[config.mk]
export PLATFORM = asap7
export DESIGN_NAME = ber_test_ctrl
export DESIGN_NICKNAME = d
export VERILOG_FILES = /design/src/rtl/ber_pkg.sv /design/src/rtl/ber_sat_acc.sv /design/src/rtl/ber_test_ctrl.sv
export SDC_FILE = /design/constraint.sdc
export NUM_CORES = 1
export LEC_CHECK = 0
export BUFFER_PORTS_ARGS = -buffer_cell BUFx4_ASAP7_75t_R
export CORE_ASPECT_RATIO = 0.7
export CORE_MARGIN = 1
export CORE_UTILIZATION = 35
export CORNER = TC
export DETAILED_ROUTE_END_ITERATION = 16
export PLACE_DENSITY = 0.62
export SETUP_SLACK_MARGIN = 30.0
export SYNTH_ARGS = -nofsm -noshare
export SYNTH_HDL_FRONTEND = slang
export SYNTH_SLANG_ARGS = --single-unit
[constraint.sdc]
# times in ps, capacitances in fF
create_clock -name clk_in -period 1490 [get_ports clk_in]
set_clock_uncertainty 10 [all_clocks]
set_input_delay 223.5 -clock clk_in [delete_from_list [all_inputs] [get_ports clk_in]]
set_output_delay 223.5 -clock clk_in [all_outputs]
set_load 1 [all_outputs]
[src/rtl/ber_pkg.sv]
// rtl/ber_pkg.sv - shared state encoding and constants for the BER run controller
package ber_pkg;

    typedef enum logic [2:0] {
        ST_IDLE  = 3'd0,
        ST_LOAD  = 3'd1,
        ST_PRIME = 3'd2,
        ST_RUN   = 3'd3,
        ST_DRAIN = 3'd4,
        ST_DONE  = 3'd5,
        ST_FAIL  = 3'd6
    } ber_state_t;

    localparam int MAX_ERR_PER_WORD = 32;
    localparam int LANE_W           = 4;
    localparam int ERR_BITS_W       = 6;

    // A 32-bit word cannot carry more than 32 bit errors; larger reports are clamped.
    function automatic logic [ERR_BITS_W-1:0] clamp_err(input logic [ERR_BITS_W-1:0] bits);
        if (bits > ERR_BITS_W'(MAX_ERR_PER_WORD))
            return ERR_BITS_W'(MAX_ERR_PER_WORD);
        return bits;
    endfunction

endpackage

[src/rtl/ber_sat_acc.sv]
// rtl/ber_sat_acc.sv - saturating accumulator with synchronous clear
module ber_sat_acc #(
    parameter int W    = 8,
    parameter int IN_W = 1
) (
    input  logic            clk,
    input  logic            rst,
    input  logic            clr,
    input  logic            en,
    input  logic [IN_W-1:0] inc,
    output logic [W-1:0]    acc
);

    logic [W:0] sum;

    assign sum = {1'b0, acc} + {{(W + 1 - IN_W){1'b0}}, inc};

    // Add the increment, pinning at all-ones once the carry-out shows an overflow.
    always_ff @(posedge clk) begin
        if (rst || clr)
            acc <= '0;
        else if (en)
            acc <= sum[W] ? {W{1'b1}} : sum[W-1:0];
    end

endmodule

[src/rtl/ber_test_ctrl.sv]
// rtl/ber_test_ctrl.sv - BER tester run controller: load, lock, run, drain, statistics
module ber_test_ctrl
    import ber_pkg::*;
#(
    parameter int CNT_W        = 48,
    parameter int LOCK_TIMEOUT = 1024,
    parameter int CHK_LAT      = 4
) (
    input  logic                  clk_in,
    input  logic                  rst_in,
    input  logic                  start_in,
    input  logic                  abort_in,
    input  logic [LANE_W-1:0]     lane_mask_in,
    input  logic [CNT_W-1:0]      word_target_in,
    input  logic                  chk_lock_in,
    input  logic                  chk_err_valid_in,
    input  logic [ERR_BITS_W-1:0] chk_err_bits_in,
    output logic                  gen_load_out,
    output logic                  gen_en_out,
    output logic [LANE_W-1:0]     byte_control_out,
    output logic                  chk_en_out,
    output logic                  busy_out,
    output logic                  done_out,
    output logic                  fail_out,
    output logic [CNT_W-1:0]      word_cnt_out,
    output logic [CNT_W-1:0]      err_cnt_out,
    output logic [7:0]            lock_loss_out
);

    // One timer serves both the PRIME lock window and the DRAIN countdown.
    localparam int TMR_W = $clog2(LOCK_TIMEOUT + CHK_LAT) + 1;

    ber_state_t         state;
    ber_state_t         state_next;
    logic [TMR_W-1:0]   timer;
    logic [LANE_W-1:0]  mask_q;
    logic [CNT_W-1:0]   target_q;
    logic               lock_prev;
    logic               start_ok;
    logic               load_now;
    logic [LANE_W-1:0]  mask_d;
    logic               busy_d;
    logic               err_en;
    logic               loss_en;

    assign start_ok = start_in && !abort_in && (word_target_in != '0) && (lane_mask_in != '0);
    assign load_now = (state_next == ST_LOAD);
    assign mask_d   = load_now ? lane_mask_in : mask_q;

    // State register.
    always_ff @(posedge clk_in) begin
        if (rst_in)
            state <= ST_IDLE;
        else
            state <= state_next;
    end

    // Next-state logic; abort from any active or terminal state returns to IDLE.
    always_comb begin
        state_next = state;
        busy_d     = 1'b0;
        if (abort_in && state != ST_IDLE) begin
            state_next = ST_IDLE;
        end else begin
            case (state)
                ST_IDLE, ST_DONE, ST_FAIL: if (start_ok) state_next = ST_LOAD;
                ST_LOAD:  state_next = ST_PRIME;
                ST_PRIME: begin
                    if (chk_lock_in)
                        state_next = ST_RUN;
                    else if (timer == TMR_W'(LOCK_TIMEOUT - 1))
                        state_next = ST_FAIL;
                end
                ST_RUN:   if (word_cnt_out == target_q - CNT_W'(1)) state_next = ST_DRAIN;
                ST_DRAIN: if (timer == TMR_W'(CHK_LAT - 1)) state_next = ST_DONE;
                default:  state_next = ST_IDLE;
            endcase
        end
        busy_d = (state_next == ST_LOAD) || (state_next == ST_PRIME) ||
                 (state_next == ST_RUN)  || (state_next == ST_DRAIN);
    end

    // Run parameters are captured only when a qualified start is accepted.
    always_ff @(posedge clk_in) begin
        if (rst_in) begin
            mask_q   <= '0;
            target_q <= '0;
        end else if (load_now) begin
            mask_q   <= lane_mask_in;
            target_q <= word_target_in;
        end
    end

    // Timer counts while in PRIME or DRAIN and is zero on entry to either.
    always_ff @(posedge clk_in) begin
        if (rst_in)
            timer <= '0;
        else if (state == ST_PRIME || state == ST_DRAIN)
            timer <= timer + TMR_W'(1);
        else
            timer <= '0;
    end

    // Word counter: cleared in LOAD, advances every RUN cycle unless aborting.
    always_ff @(posedge clk_in) begin
        if (rst_in || state == ST_LOAD)
            word_cnt_out <= '0;
        else if (state == ST_RUN && !abort_in)
            word_cnt_out <= word_cnt_out + CNT_W'(1);
    end

    // Previous lock level, for falling-edge detection.
    always_ff @(posedge clk_in) begin
        if (rst_in)
            lock_prev <= 1'b0;
        else
            lock_prev <= chk_lock_in;
    end

    assign err_en  = (state == ST_RUN || state == ST_DRAIN) && chk_err_valid_in && !abort_in;
    assign loss_en = (state == ST_RUN) && lock_prev && !chk_lock_in && !abort_in;

    ber_sat_acc #(.W(CNT_W), .IN_W(ERR_BITS_W)) u_err_acc (
        .clk (clk_in),
        .rst (rst_in),
        .clr (state == ST_LOAD),
        .en  (err_en),
        .inc (clamp_err(chk_err_bits_in)),
        .acc (err_cnt_out)
    );

    ber_sat_acc #(.W(8), .IN_W(1)) u_loss_acc (
        .clk (clk_in),
        .rst (rst_in),
        .clr (state == ST_LOAD),
        .en  (loss_en),
        .inc (1'b1),
        .acc (lock_loss_out)
    );

    // Control outputs registered from the next state so they line up with the state register.
    always_ff @(posedge clk_in) begin
        if (rst_in) begin
            gen_load_out     <= 1'b0;
            gen_en_out       <= 1'b0;
            chk_en_out       <= 1'b0;
            byte_control_out <= '0;
            busy_out         <= 1'b0;
            done_out         <= 1'b0;
            fail_out         <= 1'b0;
        end else begin
            gen_load_out     <= (state_next == ST_LOAD);
            gen_en_out       <= (state_next == ST_PRIME) || (state_next == ST_RUN);
            chk_en_out       <= (state_next == ST_PRIME) || (state_next == ST_RUN) ||
                                (state_next == ST_DRAIN);
            byte_control_out <= busy_d ? mask_d : '0;
            busy_out         <= busy_d;
            done_out         <= (state_next == ST_DONE);
            fail_out         <= (state_next == ST_FAIL);
        end
    end

endmodule
[asap7_excerpts/config.mk]
# Some lines of asap7/config.mk
# The design's config.mk overrides what is set with ?=.
export DONT_USE_CELLS          = *x1p*_ASAP7* *xp*_ASAP7*
export DONT_USE_CELLS          += SDF* ICG*
export IO_PLACER_H             ?= M4
export IO_PLACER_V             ?= M5
export PLACE_DENSITY ?= 0.60
export MIN_ROUTING_LAYER       ?= M2
export MIN_CLK_ROUTING_LAYER   ?= M4
export MAX_ROUTING_LAYER       ?= M7
[asap7_excerpts/tech.lef]
# Some lines of asap7/lef/asap7_tech_1x_201209.lef
LAYER M1
  TYPE ROUTING ;
  DIRECTION VERTICAL ;
  PITCH 0.036 ;
  WIDTH 0.018 ;
END M1
LAYER M2
  TYPE ROUTING ;
  DIRECTION HORIZONTAL ;
  WIDTH 0.018 ;
  PITCH 0.045 0.036 ;
END M2
LAYER M3
  TYPE ROUTING ;
  DIRECTION VERTICAL ;
  PITCH 0.036 ;
  WIDTH 0.018 ;
END M3
LAYER M4
  TYPE ROUTING ;
  DIRECTION HORIZONTAL ;
  PITCH 0.048 ;
  WIDTH 0.024 ;
END M4
LAYER M5
  TYPE ROUTING ;
  DIRECTION VERTICAL ;
  PITCH 0.048 ;
  WIDTH 0.024 ;
END M5
LAYER M6
  TYPE ROUTING ;
  DIRECTION HORIZONTAL ;
  PITCH 0.064 ;
  WIDTH 0.032 ;
END M6
LAYER M7
  TYPE ROUTING ;
  DIRECTION VERTICAL ;
  PITCH 0.064 ;
  WIDTH 0.032 ;
  TYPE ROUTING ;
  DIRECTION VERTICAL ;
END M7
# Some lines of asap7/lef/asap7sc7p5t_28_R_1x_220121a.lef
SITE asap7sc7p5t
  CLASS CORE ;
  SIZE 0.054 BY 0.270 ;
END asap7sc7p5t
[asap7_excerpts/setRC.tcl]
# Some lines of asap7/setRC.tcl
# Resistance in kohm and capacitance in fF, per um of wire. Final timing uses extracted values instead.
set_layer_rc -layer M2 -resistance 4.62311E-02 -capacitance 1.84542E-01
set_layer_rc -layer M3 -resistance 3.63251E-02 -capacitance 1.53955E-01
set_layer_rc -layer M4 -resistance 2.03083E-02 -capacitance 1.89434E-01
set_layer_rc -layer M5 -resistance 1.93005E-02 -capacitance 1.71593E-01
set_layer_rc -layer M6 -resistance 1.18619E-02 -capacitance 1.76146E-01
set_layer_rc -layer M7 -resistance 1.25311E-02 -capacitance 1.47030E-01
set_wire_rc -signal -resistance 3.23151E-02 -capacitance 1.73323E-01
set_wire_rc -clock -resistance 5.13971E-02 -capacitance 1.44549E-01
[asap7_excerpts/cells.lib]
/* An excerpt, not the whole library; the values are those that the flow read. Cells: for some kinds
   of gate, the type with the most instances after synthesis of run 1. Some cells of the worst setup
   path after layout of run 1 are included. Delay tables are given for some arcs of that path, cut
   to the rows and columns near its slews and loads. Of an arc's conditions, only those that set its
   delay on the path are kept. Units and nominal conditions, the same in each file, are given once.
   Everything else is left out. */
/* asap7/lib/NLDM/asap7sc7p5t_INVBUF_RVT_TT_nldm_220122.lib.gz */
library (asap7sc7p5t_INVBUF_RVT_TT_nldm_211120) {
  delay_model : table_lookup;
  capacitive_load_unit (1,ff);
  leakage_power_unit : "1pW";
  time_unit : "1ps";
  voltage_unit : "1V";
  input_threshold_pct_fall : 50;
  input_threshold_pct_rise : 50;
  nom_temperature : 25;
  nom_voltage : 0.7;
  output_threshold_pct_fall : 50;
  output_threshold_pct_rise : 50;
  slew_lower_threshold_pct_fall : 10;
  slew_lower_threshold_pct_rise : 10;
  slew_upper_threshold_pct_fall : 90;
  slew_upper_threshold_pct_rise : 90;
  operating_conditions (PVT_0P7V_25C) {
    process : 1;
    temperature : 25;
    voltage : 0.7;
  }
  cell (INVx1_ASAP7_75t_R) {
    area : 0.04374;
    leakage_power () {
      value : 51.1588;
    }
    pin (Y) {
      direction : output;
      function : "!A";
      max_capacitance : 46.08;
    }
    pin (A) {
      direction : input;
      capacitance : 0.619928;
    }
  }
}
/* asap7/lib/NLDM/asap7sc7p5t_SEQ_RVT_TT_nldm_220123.lib */
library (asap7sc7p5t_SEQ_RVT_TT_nldm_220123) {
  cell (DFFHQNx1_ASAP7_75t_R) {
    area : 0.2916;
    leakage_power () {
      value : 229.737;
    }
    pin (QN) {
      direction : output;
      function : "IQN";
      max_capacitance : 46.08;
    }
    pin (CLK) {
      direction : input;
      capacitance : 0.474736;
    }
    pin (D) {
      direction : input;
      capacitance : 0.558822;
    }
    ff (IQN,IQNN) {
      clocked_on : "CLK";
      next_state : "!D";
    }
  }
}
/* asap7/lib/NLDM/asap7sc7p5t_SIMPLE_RVT_TT_nldm_211120.lib.gz */
library (asap7sc7p5t_SIMPLE_RVT_TT_nldm_211120) {
  lu_table_template (delay_template_7x7_x1) {
    variable_1 : input_net_transition;
    variable_2 : total_output_net_capacitance;
  }
  cell (AND5x1_ASAP7_75t_R) {
    area : 0.11664;
    pin (Y) {
      direction : output;
      function : "(A * B * C * D * E)";
      max_capacitance : 368.64;
      timing () {
        related_pin : "B";
        timing_sense : positive_unate;
        timing_type : combinational;
        cell_rise (delay_template_7x7_x1) {
          index_1 ("40, 80");
          index_2 ("5.76, 11.52");
          values ( \
            "64.9931, 88.5397", \
            "72.3526, 96.1181" \
          );
        }
      }
    }
    pin (A) {
      direction : input;
      capacitance : 0.515454;
    }
    pin (B) {
      direction : input;
      capacitance : 0.467662;
    }
    pin (C) {
      direction : input;
      capacitance : 0.466734;
    }
    pin (D) {
      direction : input;
      capacitance : 0.468173;
    }
    pin (E) {
      direction : input;
      capacitance : 0.505024;
    }
  }
  cell (FAx1_ASAP7_75t_R) {
    area : 0.20412;
    pin (CON) {
      direction : output;
      function : "(!A * !B) + (!A * !CI) + (!B * !CI)";
      max_capacitance : 46.08;
      timing () {
        related_pin : "CI";
        timing_sense : negative_unate;
        timing_type : combinational;
        when : "(A * !B)";
        cell_fall (delay_template_7x7_x1) {
          index_1 ("20, 40");
          index_2 ("1.44, 2.88, 5.76");
          values ( \
            "23.1991, 31.6901, 48.2413", \
            "29.6789, 38.1638, 54.9147" \
          );
        }
      }
    }
    pin (SN) {
      direction : output;
      function : "(A * B * !CI) + (A * !B * CI) + (!A * B * CI) + (!A * !B * !CI)";
      max_capacitance : 46.08;
    }
    pin (A) {
      direction : input;
      capacitance : 1.82696;
    }
    pin (B) {
      direction : input;
      capacitance : 1.99671;
    }
    pin (CI) {
      direction : input;
      capacitance : 1.49446;
    }
  }
  cell (NOR2x1_ASAP7_75t_R) {
    area : 0.08748;
    pin (Y) {
      direction : output;
      function : "(!A * !B)";
      max_capacitance : 46.08;
      timing () {
        related_pin : "B";
        timing_sense : negative_unate;
        timing_type : combinational;
        cell_rise (delay_template_7x7_x1) {
          index_1 ("10, 20");
          index_2 ("11.52, 23.04, 46.08");
          values ( \
            "52.0548, 96.8005, 186.4", \
            "55.2697, 99.886, 189.438" \
          );
        }
      }
    }
    pin (A) {
      direction : input;
      capacitance : 1.00136;
    }
    pin (B) {
      direction : input;
      capacitance : 1.01718;
    }
  }
  cell (OR4x1_ASAP7_75t_R) {
    area : 0.10206;
    pin (Y) {
      direction : output;
      function : "(A) + (B) + (C) + (D)";
      max_capacitance : 46.08;
      timing () {
        related_pin : "B";
        timing_sense : positive_unate;
        timing_type : combinational;
        cell_fall (delay_template_7x7_x1) {
          index_1 ("20, 40, 80");
          index_2 ("1.44, 2.88, 5.76, 11.52");
          values ( \
            "41.6042, 48.1986, 59.2439, 78.9521", \
            "46.2311, 52.866, 63.899, 83.5631", \
            "53.6617, 60.4896, 71.8317, 91.7006" \
          );
        }
      }
    }
    pin (A) {
      direction : input;
      capacitance : 0.596175;
    }
    pin (B) {
      direction : input;
      capacitance : 0.551855;
    }
    pin (C) {
      direction : input;
      capacitance : 0.547777;
    }
    pin (D) {
      direction : input;
      capacitance : 0.567232;
    }
  }
  cell (XNOR2x2_ASAP7_75t_R) {
    area : 0.16038;
    leakage_power () {
      value : 236.537;
    }
    pin (Y) {
      direction : output;
      function : "(A * B) + (!A * !B)";
      max_capacitance : 92.16;
    }
    pin (A) {
      direction : input;
      capacitance : 0.972655;
    }
    pin (B) {
      direction : input;
      capacitance : 0.940348;
    }
  }
}
; After elaboration in Yosys (flattened, before gate mapping)
; Index checks and enable logic that the tools add are counted.
[word_totals]
rom_bits = 0
out_inout_bits = 114
word_cells = 78
ff_bits = 182
latchBits = 0
memories = 0
mem_bits_rw = 0
[op_classes]
mul = 0
mux = 13
n_bitwise = 2
div_mod_pow = 0
order_cmp = 1
eq_ne = 15
shifts = 0
n_addsub = 5
reduce_logical = 27
[op_table]
columns = cell, n
row1 = adder 48 x 6 -> 49 bit, 1
row2 = "adder 48 x 1 -> 48 bit, second input constant", 1
row3 = equality test 48 bit, 1
row4 = two-way mux 48 bit, 1
row5 = nonzero test 48 bit, 1
row6 = "subtractor 48 x 1 -> 48 bit, second input constant", 1
row7 = "equality test 3 bit, second input constant", 6
row8 = two-way mux 3 bit, 6
row9 = one-hot mux 3 bit (5 select lines), 1
row10 = "adder 12 x 1 -> 12 bit, second input constant", 1
row11 = "equality test 12 x 10 -> 1 bit, second input constant", 1
row12 = "equality test 12 x 2 -> 1 bit, second input constant", 1
row13 = "equality test 3 x 2 -> 1 bit, second input constant", 4
row14 = two-way mux 6 bit, 2
row15 = logical AND 1 bit, 10
row16 = "adder 8 x 1 -> 9 bit, second input constant", 1
row17 = logical OR 1 bit, 8
row18 = two-way mux 8 bit, 1
row19 = "equality test 3 x 1 -> 1 bit, second input constant", 2
row20 = "greater-than comparator 6 bit, second input constant", 1
row21 = two-way mux 4 bit, 1
row22 = nonzero test 4 bit, 1
row23 = OR reduction 2 bit, 2
row24 = logical NOT 3 bit, 1
row25 = 5 further kinds, 7

; Depth between registers and ports, before layout
; Gate-level depths: netlist of run 1.
[depth]
ltp_word = 13
mapped_depth = 14

; Hierarchy
; From an unflattened synthesis of run 1, not the netlist that was laid out.
[hier_totals]
hier_cells = 1275
area_unflattened_um2 = 160.001
[modules_own_cells]
columns = mod, cells_per_inst, seq_area_each_um2, area_per_inst_um2, instances
row1 = ber_test_ctrl, 862, 36.742, 109.160, 1
row2 = ber_sat_acc at u_err_acc, 360, 13.997, 44.542, 1
row3 = ber_sat_acc at u_loss_acc, 53, 2.333, 6.299, 1

; Least setup slack after synthesis of run 1
; Ideal clock, no wire load.
[synth_path]
path_type = input to register
start = in chk_err_bits_in[5]
end = reg u_err_acc.acc[35]
path_slack_ps = 790.1
arrival_ps = 671.9
stages = 13
required_time_ps = 1462.0
path_cell_list = INVx1 -> AND5x1 -> AO221x1 -> BUFx2 -> FAx1 -> MAJx2 -> OA22x2 -> OR5x1 -> OR2x2 -> OR5x1 -> OR5x1 -> XNOR2x2 -> OA21x2
[synth_between]
elab_chain_cells = 5
[synth_lines]
columns = element, line
row1 = from (decl), ber_test_ctrl.sv:17  ; input logic [ERR_BITS_W-1:0] chk_err_bits_in,
row2 = greater-than comparator 6 bit, ber_pkg.sv:20  ; if (bits > ERR_BITS_W'(MAX_ERR_PER_WORD))
row3 = two-way mux 1 bit, ber_pkg.sv:20
row4 = two-way mux 6 bit *, ber_pkg.sv:22  ; return bits;
row5 = adder 48 x 6 -> 49 bit *, ber_sat_acc.sv:16  ; assign sum = {1'b0, acc} + {{(W + 1 - IN_W){1'b0}}, inc};
row6 = two-way mux 48 bit *, ber_sat_acc.sv:23  ; acc <= sum[W] ? {W{1'b1}} : sum[W-1:0];
row7 = to (signal assigned), ber_sat_acc.sv:23
row8 = to (decl), ber_sat_acc.sv:11  ; output logic [W-1:0] acc
; Every way passes the cells marked *; elsewhere a longest branch is shown, timed or not.
; A chain may end at the register's enable or synchronous reset.

; Worst setup path after layout of run 1
[layout_path]
start = in chk_err_bits_in[5]
end = reg u_err_acc.acc[9]
; Same word-level chain as after synthesis.

; Cells and area after synthesis of run 1, for the excerpt's cell types
[synth_cells_by_type]
columns = cell_type, n, total_area_um2
row1 = DFFHQNx1, 182, 53.071
row2 = INVx1, 136, 5.949
row3 = XNOR2x2, 103, 16.519
row4 = OR4x1, 39, 3.980
row5 = AND5x1, 30, 3.499
row6 = NOR2x1, 14, 1.225
row7 = FAx1, 2, 0.408
row8 = other types (29), 661, 65.916
row9 = all cells, 1167, 150.568

; Slew, load and delay along the final worst setup path of run 1
; Extracted parasitics: loads include the wires, and delays are computed at the effective capacitance, not at the whole load.
[layout_path_start]
path_type = input to register
input_arrival_ps = 223.5
[layout_path_arcs]
columns = cell_type, arc, edge_in_out, input_wire_delay_ps, input_transition_ps, load_cap_fF, arc_delay_ps, out_arrival_ps
row1 = BUFx4, A -> Y, fall -> fall, 0.1, 0.2, 3.93, 25.8, 249.4
row2 = INVx1, A -> Y, fall -> rise, 0.4, 15.1, 5.25, 28.3, 278.1
row3 = AND5x1, B -> Y, rise -> rise, 0.7, 50.9, 0.60, 45.9, 324.7
row4 = AO221x1, C -> Y, rise -> rise, 0.1, 16.1, 2.77, 30.2, 354.9
row5 = FAx1, CI -> CON, rise -> fall, 0.3, 31.3, 3.86, 40.8, 396.1
row6 = MAJx2, C -> Y, fall -> fall, 0.4, 62.8, 0.67, 39.3, 435.8
row7 = OA22x2, A2 -> Y, fall -> fall, 0.0, 10.1, 3.42, 30.5, 466.3
row8 = OR5x1, C -> Y, fall -> fall, 0.9, 19.9, 4.23, 63.2, 530.4
row9 = OR4x1, B -> Y, fall -> fall, 0.6, 42.6, 2.95, 53.5, 584.5
row10 = OR2x2, A -> Y, fall -> fall, 0.2, 30.4, 3.26, 33.8, 618.5
row11 = NOR2x1, B -> Y, fall -> rise, 0.2, 17.9, 25.12, 104.7, 723.4
row12 = AO21x1, B -> Y, rise -> rise, 4.9, 232.2, 0.55, 38.7, 767.0
row13 = AND2x2, B -> Y, rise -> rise, 0.0, 13.3, 0.61, 20.0, 787.0
[layout_path_end]
arrival_ps = 787.0
required_time_ps = 1540.0
path_slack_ps = 752.9

==> results of run 1 <==
-- flip-flops by register name, indices dropped and copies added, names as in the netlist --
signal	count
u_err_acc.acc	48
done_out	1
word_cnt_out	48
state	3
gen_en_out	1
gen_load_out	1
mask_q	4
timer	12
fail_out	1
target_q	48
lock_prev	1
byte_control_out	4
busy_out	1
u_loss_acc.acc	8
chk_en_out	1
-- synth_stat cells (3+ instances only) --
library cell    n
DFFHQNx1      182
INVx1         136
XNOR2x2       103
NAND2x1        98
OR3x1          73
AND3x1         66
OA211x2        57
OA21x2         53
AND2x2         49
AND4x1         47
BUFx2          47
OR4x1          39
OR2x2          34
AND5x1         30
XOR2x2         26
AO21x1         21
OAI21x1        19
OR5x1          19
AOI21x1        16
NOR2x1         14
NAND3x1         9
MAJx2           5
AO32x1          4
AOI22x1         3
BUFx3           3
-- path summary, 6_finish.rpt --
path / start / end / slack, ps / cells after the start
min reg2reg: u_loss_acc.acc[7] / u_loss_acc.acc[7] / 48 / 1
min: u_loss_acc.acc[7] / u_loss_acc.acc[7] / 48 / 1
max reg2reg: u_err_acc.acc[0] / u_err_acc.acc[13] / 875 / 12
max: chk_err_bits_in[5] / u_err_acc.acc[9] / 753 / 13
-- cell type report --
class / instances / area [sq um]
Tap cell: 126 / 3.67
Fill cell: 2040 / 244
Inverter: 136 / 5.95
Clock buffer: 24 / 6.81
Clock inverter: 6 / 0.627
Multi-Input combinational cell: 799 / 87.9
Timing Repair Buffer: 181 / 18.5
Sequential cell: 182 / 53.1
-- through the flow --
stage          hold slack (ps)  std cells  cell area [sq um]  total power, mW  util [%]
2_1_floorplan             44.5       1167                151            0.413         -
3_3_place_gp              46.6       1424                169            0.443      40.2
3_5_place_dp              46.6       1424                169            0.443      40.2
4_1_cts                   47.3       1454                176            0.604      41.9
5_1_grt                   50.4       1454                176            0.620      41.9
6_report                  47.6       1454                176            0.605      41.9
-- power groups by stage --
stage | combinational [mW] | sequential [mW] | clock, mW
after detailed placement | 0.238 | 0.205 | 0
after global placement | 0.238 | 0.206 | 0
after floorplan | 0.214 | 0.199 | 0
final | 0.242 | 0.201 | 0.162
after global routing | 0.250 | 0.202 | 0.168
after CTS | 0.239 | 0.201 | 0.164
-- cells by family after synthesis --
family,after synthesis,synth area share [%]
xor+xnor,130,13.9
compound gates,183,13.7
fa+ha+maj,7,0.707
simple gates,479,30.1
buf+inv,186,6.40
flops,182,35.2
-- per-layer routing --
metal	GRT usage (%)	part of all wire, %	up-vias
M1	-	-	4353
M7	0	0	-
M4	3.10	9.2	143
M6	0	0	0
M2	21.1	45	6247
M3	14.7	43	702
M5	1.70	3.1	0
-- worst max-delay path, cell delays in order --
cell	delay (ps)
BUFx4	26
INVx1	28
AND5x1	46
AO221x1	30
FAx1	41
MAJx2	39
OA22x2	30
OR5x1	63
OR4x1	54
OR2x2	34
NOR2x1	105
AO21x1	39
AND2x2	20
==> metrics.md, run 1 <==
| Metric | Value |
|---|---|
| Outcome | finished, final reports clean |
| Min Clock Period, post-route | 737 ps |
| Full die area | 518 sq um |
| Fin nets | 1383 |
| Number of global-route vias before repair | 10090 |
| Synth Register Bits | 182 |
| TritonCTS clock tree | built |
| Crit end category | flip-flop |
| Synthesis-to-layout area growth | 17.2% |
| Commonest non-fill, non-tap cell in the layout | DFFHQNx1 |
| Min-delay worst type | flip-flop to flip-flop |
| WL/cell | 2.50 microns |
| Grt total ovfl | 0 |
| Number of H-tree levels | 4 |
| Most frequent cells in the layout | 182 x DFFHQNx1, 177 x BUFx4, 136 x INVx1 |
| Largest net degree at the start of global routing | 100 |
| Synth Instances | 1167 |
| Post-synthesis sequential area ratio | 35.2% |
| Leak | 184 nW |
| Most used DFF post-synth | DFFHQNx1 |
| CTS Buf Count | 17 |
| Worst setup path category | primary input to flip-flop |
| Netlist cell types | 36 |
| First-pass GRT wire length | 5430 microns |
| Mean area per synthesized cell | 0.129 sq um |
| Area contributors post-synth | DFFHQNx1 35%, XNOR2x2 11%, NAND2x1 5.7%, OA211x2 4.4%, OR3x1 4.2% |
| First-iteration detailed-routing DRC count | 308 |
| Ys async rst share | 0% |
| Hpwl dp | 2810 microns |
| Post-synth top area cell | DFFHQNx1 |
| RSZ-0062 raised after global routing | no |
| Wire length on M2 | 1630 microns |
| Combinational share of power | 40.0% |
| Maximum clock insertion buffer count | 2 |
| Period utilisation layout | 49.5% |
| Clock sink count | 182 |
| Initial Util | 35.8% |
| Via count | 11445 |
| Critical path arrival | 787 ps |
| Die Wd | 26.8 microns |
| Clock slew at reported path FFs | 13 ps |
| Syn nets | 1233 |
| Worst EP required | 1540 ps |
| Routed wire length on M3 | 1570 microns |
| Switching portion of total power | 33.6% |
| Core Region | 421 sq um |
| F_max | 1360 MHz |
| Setup repair bufs after CTS | 0 |
| Clock share of power | 26.8% |
| Share of the synthesized area in the top cell type | 35.2% |
| DRC Markers | 0 |
| Placer Congestion | 0.578 |
| CTS hold repair buffers | 0 |
| Final Max Tran Viols | 0 |
| Insertion delay to the later sink of the worst-skew pair | 82 ps |
| Hold Fails Final Rpt | 0 |
| Aggregate negative setup slack | 0 ps |
| Mapped Area | 151 sq um |
| P_int | 0.402 mW |
| Reg power frac | 33.2% |
| Worst setup SP type | primary input |
| Slew at the pin closest to its max-slew limit | 232 ps |
| CP Max Fanout | 34 |
| DR vias/cell | 7.87 |
| PwrDens | 3430 nW/um^2 |
| Detailed-routed wire length on M4 | 335 microns |
| Setup violators final | 0 |
| Placement Setup Slack | 671 ps |
| Maxcap violations | 0 |
| Yosys warns | 1 |
| Psw | 0.203 mW |
| Clk root buf | BUFx8 |
| Port buffer count | 177 |
| DR pass1 iterations | 4 |
| Number of antenna diodes | 0 |
| Chip height | 19.4 microns |
| Gr usage total | 8.29% |
| VDD IR max | 1130 uV |
| Setup WS post-layout | 753 ps |
| Io pins | 178 |
| Final Routed Wirelength | 3640 microns |
| Post_cts resized | 0 |
| Worst rel slew slack | 27.4% |
| Share of cells above drive strength 1 | 41.0% |
| Rows | 63 |
| Remaining antenna violation count after routing | 0 |
No activity file was read; power rests on OpenSTA's default activity.
==> run 2: changes to the inputs <==
==> constraint.sdc (replaced) <==
# times in ps, capacitances in fF
create_clock -name clk_in -period 770 [get_ports clk_in]
set_clock_uncertainty 10 [all_clocks]
set_input_delay 115.5 -clock clk_in [delete_from_list [all_inputs] [get_ports clk_in]]
set_output_delay 115.5 -clock clk_in [all_outputs]
set_load 1 [all_outputs]
==> metrics.md, run 2 (synthesis results as in run 1) <==
| Metric | Value |
|---|---|
| Outcome | finished, final reports clean (unchanged) |
| Grt total ovfl | 0 (unchanged) |
| Remaining antenna violation count after routing | 0 (unchanged) |
| Leak | 187 nW (was 184 nW) |
| Synthesis-to-layout area growth | 18.3% (was 17.2%) |
| DRC Markers | 0 (unchanged) |
| CTS hold repair buffers | 0 (unchanged) |
| R2r setup slk | 191 ps (was 875 ps) |
| RSZ-0062 raised after global routing | no (unchanged) |
| First-iteration detailed-routing DRC count | 316 (was 308) |
| VDD IR max | 2250 uV (was 1130 uV) |
| Clk root buf | BUFx8 (unchanged) |
| Post_cts resized | 0 (unchanged) |
| Core Region | 421 sq um (unchanged) |
| F_max | 1730 MHz |
| Share of cells above drive strength 1 | 41.2% (was 41.0%) |
| Setup WS post-layout | 191 ps (was 753 ps) |
| Setup repair bufs after CTS | 0 (unchanged) |
| Commonest non-fill, non-tap cell in the layout | DFFHQNx1 (unchanged) |
| Placement Setup Slack | 126 ps (was 671 ps) |
| Final Max Tran Viols | 0 (unchanged) |
| Fillers | 2026 (was 2040) |
| Most frequent cells in the layout | 182 x DFFHQNx1, 177 x BUFx4, 136 x INVx1 (unchanged) |
| Io pins | 178 (unchanged) |
| Placer Congestion | 0.578 (about the same) |
| WHS | 47.0 ps (was 47.6 ps) |
| Final Routed Wirelength | 3640 microns (about the same) |
| Chip height | 19.4 microns (unchanged) |
| Critical path arrival | 634 ps (was 787 ps) |
| Final instance area | 178 sq um (was 176 sq um) |
| Maximum clock insertion buffer count | 2 (unchanged) |
| CTS Buf Count | 17 (unchanged) |
| Area after DPL | 169 sq um (about the same) |
| Fin nets | 1387 (was 1383) |
| Worst setup path category | flip-flop to flip-flop (was primary input to flip-flop) |
| Min Clock Period, post-route | 579 ps |
| Insertion delay to the later sink of the worst-skew pair | 81 ps (was 82 ps) |
| Via count | 11394 (was 11445) |
| Setup violators final | 0 (unchanged) |
| CP Max Fanout | 15 (was 34) |
| Initial Util | 35.8% (unchanged) |
| Hold Fails Final Rpt | 0 (unchanged) |
| Die Wd | 26.8 microns (unchanged) |
| Period utilisation layout | 75.2% |
| Dpl cells | 1428 (was 1424) |
| Largest net degree at the start of global routing | 63 (was 100) |
| TritonCTS clock tree | built (unchanged) |
| Number of H-tree levels | 4 (unchanged) |
| Number of global-route vias before repair | 10037 (was 10090) |
| Layout Cells excl Fill | 1460 (was 1454) |
| Clock slew at reported path FFs | 16 ps (was 13 ps) |
| Number of antenna diodes | 0 (unchanged) |
| Slew at the pin closest to its max-slew limit | 172 ps (was 232 ps) |
| Port buffer count | 177 (unchanged) |
| Clock sink count | 182 (unchanged) |
| DR vias/cell | 7.80 (was 7.87) |
| Worst EP required | 825 ps (was 1540 ps) |
| PwrDens | 6730 nW/um^2 (was 3430 nW/um^2) |
| Full die area | 518 sq um (unchanged) |
| Fin util | 42.3% (was 41.9%) |
| First-pass GRT wire length | 5480 microns (was 5430 microns) |
| Min-delay worst type | flip-flop to flip-flop (unchanged) |
| Crit end category | flip-flop (unchanged) |
| Maxcap violations | 0 (unchanged) |
| Aggregate negative setup slack | 0 ps (unchanged) |
| Worst setup SP type | flip-flop (was primary input) |
| Largest regs | target_q (48), u_err_acc.acc (48), word_cnt_out (48) (unchanged) |
| Rows | 63 (unchanged) |
| Overall power | 1.20 mW (was 0.605 mW) |
| Worst rel slew slack | 46.3% (was 27.4%) |
| Hpwl dp | 2830 microns (was 2810 microns) |
| WL/cell | 2.49 microns (was 2.50 microns) |
| Gr usage total | 8.35% (was 8.29%) |
| DR pass1 iterations | 4 (unchanged) |
run 2: cell types whose count changed in the layout (fill, tap and decap cells not counted):
| cell | delta |
|---|---|
| BUFx4f | -2 |
| CKINVDCx5p33 | +2 |
| BUFx3 | +4 |
| INVx6 | -1 |
| BUFx24 | +2 |
| BUFx2 | +1 |
run 2: cell type report:
cell class,count,area [sq um],share of cell area (%)
clock buffer,25,7.52,4.23
sequential,182,53.1,29.8
inverter,136,5.95,3.34
timing repair buffer,185,18.8,10.6
tap,126,3.67,2.06
multi-input combinational,799,87.9,49.3
clock inverter,7,1.15,0.647
run 2: per-layer routing:
| metal | GRT usage, % | wire length [microns] | up-vias |
|---|---|---|---|
| M1 | - | - | 4364 |
| M2 | 21.4 | 1650 | 6235 |
| M3 | 14.7 | 1560 | 642 |
| M4 | 2.81 | 300 | 153 |
| M5 | 2.01 | 123 | 0 |
| M6 | 0 | 0 | 0 |
| M7 | 0 | 0 | - |
run 2: final timing paths:
check	startpoint	to	cells after the start
setup reg to reg	target_q[1]	fail_out	9
setup / recovery	target_q[1]	fail_out	9
hold / removal	u_loss_acc.acc[7]	u_loss_acc.acc[7]	1
hold reg to reg	u_loss_acc.acc[7]	u_loss_acc.acc[7]	1
run 2: worst max-delay path, stage by stage, from the launching register on:
cell and delay [ps]:
DFFHQNx1 73, AND5x1 90, AND4x1 96, OR2x2 42, AND5x1 39, AND5x1 42
AND4x1 31, AND4x1 54, AO32x1 47, AND3x1 30
run 2: report_power, final:
group	internal, mW	total [mW]	leakage, nW	switching [mW]
clock network	0.214	0.340	12.8	0.126
registers	0.341	0.389	40.1	0.0478
logic	0.245	0.468	134	0.223
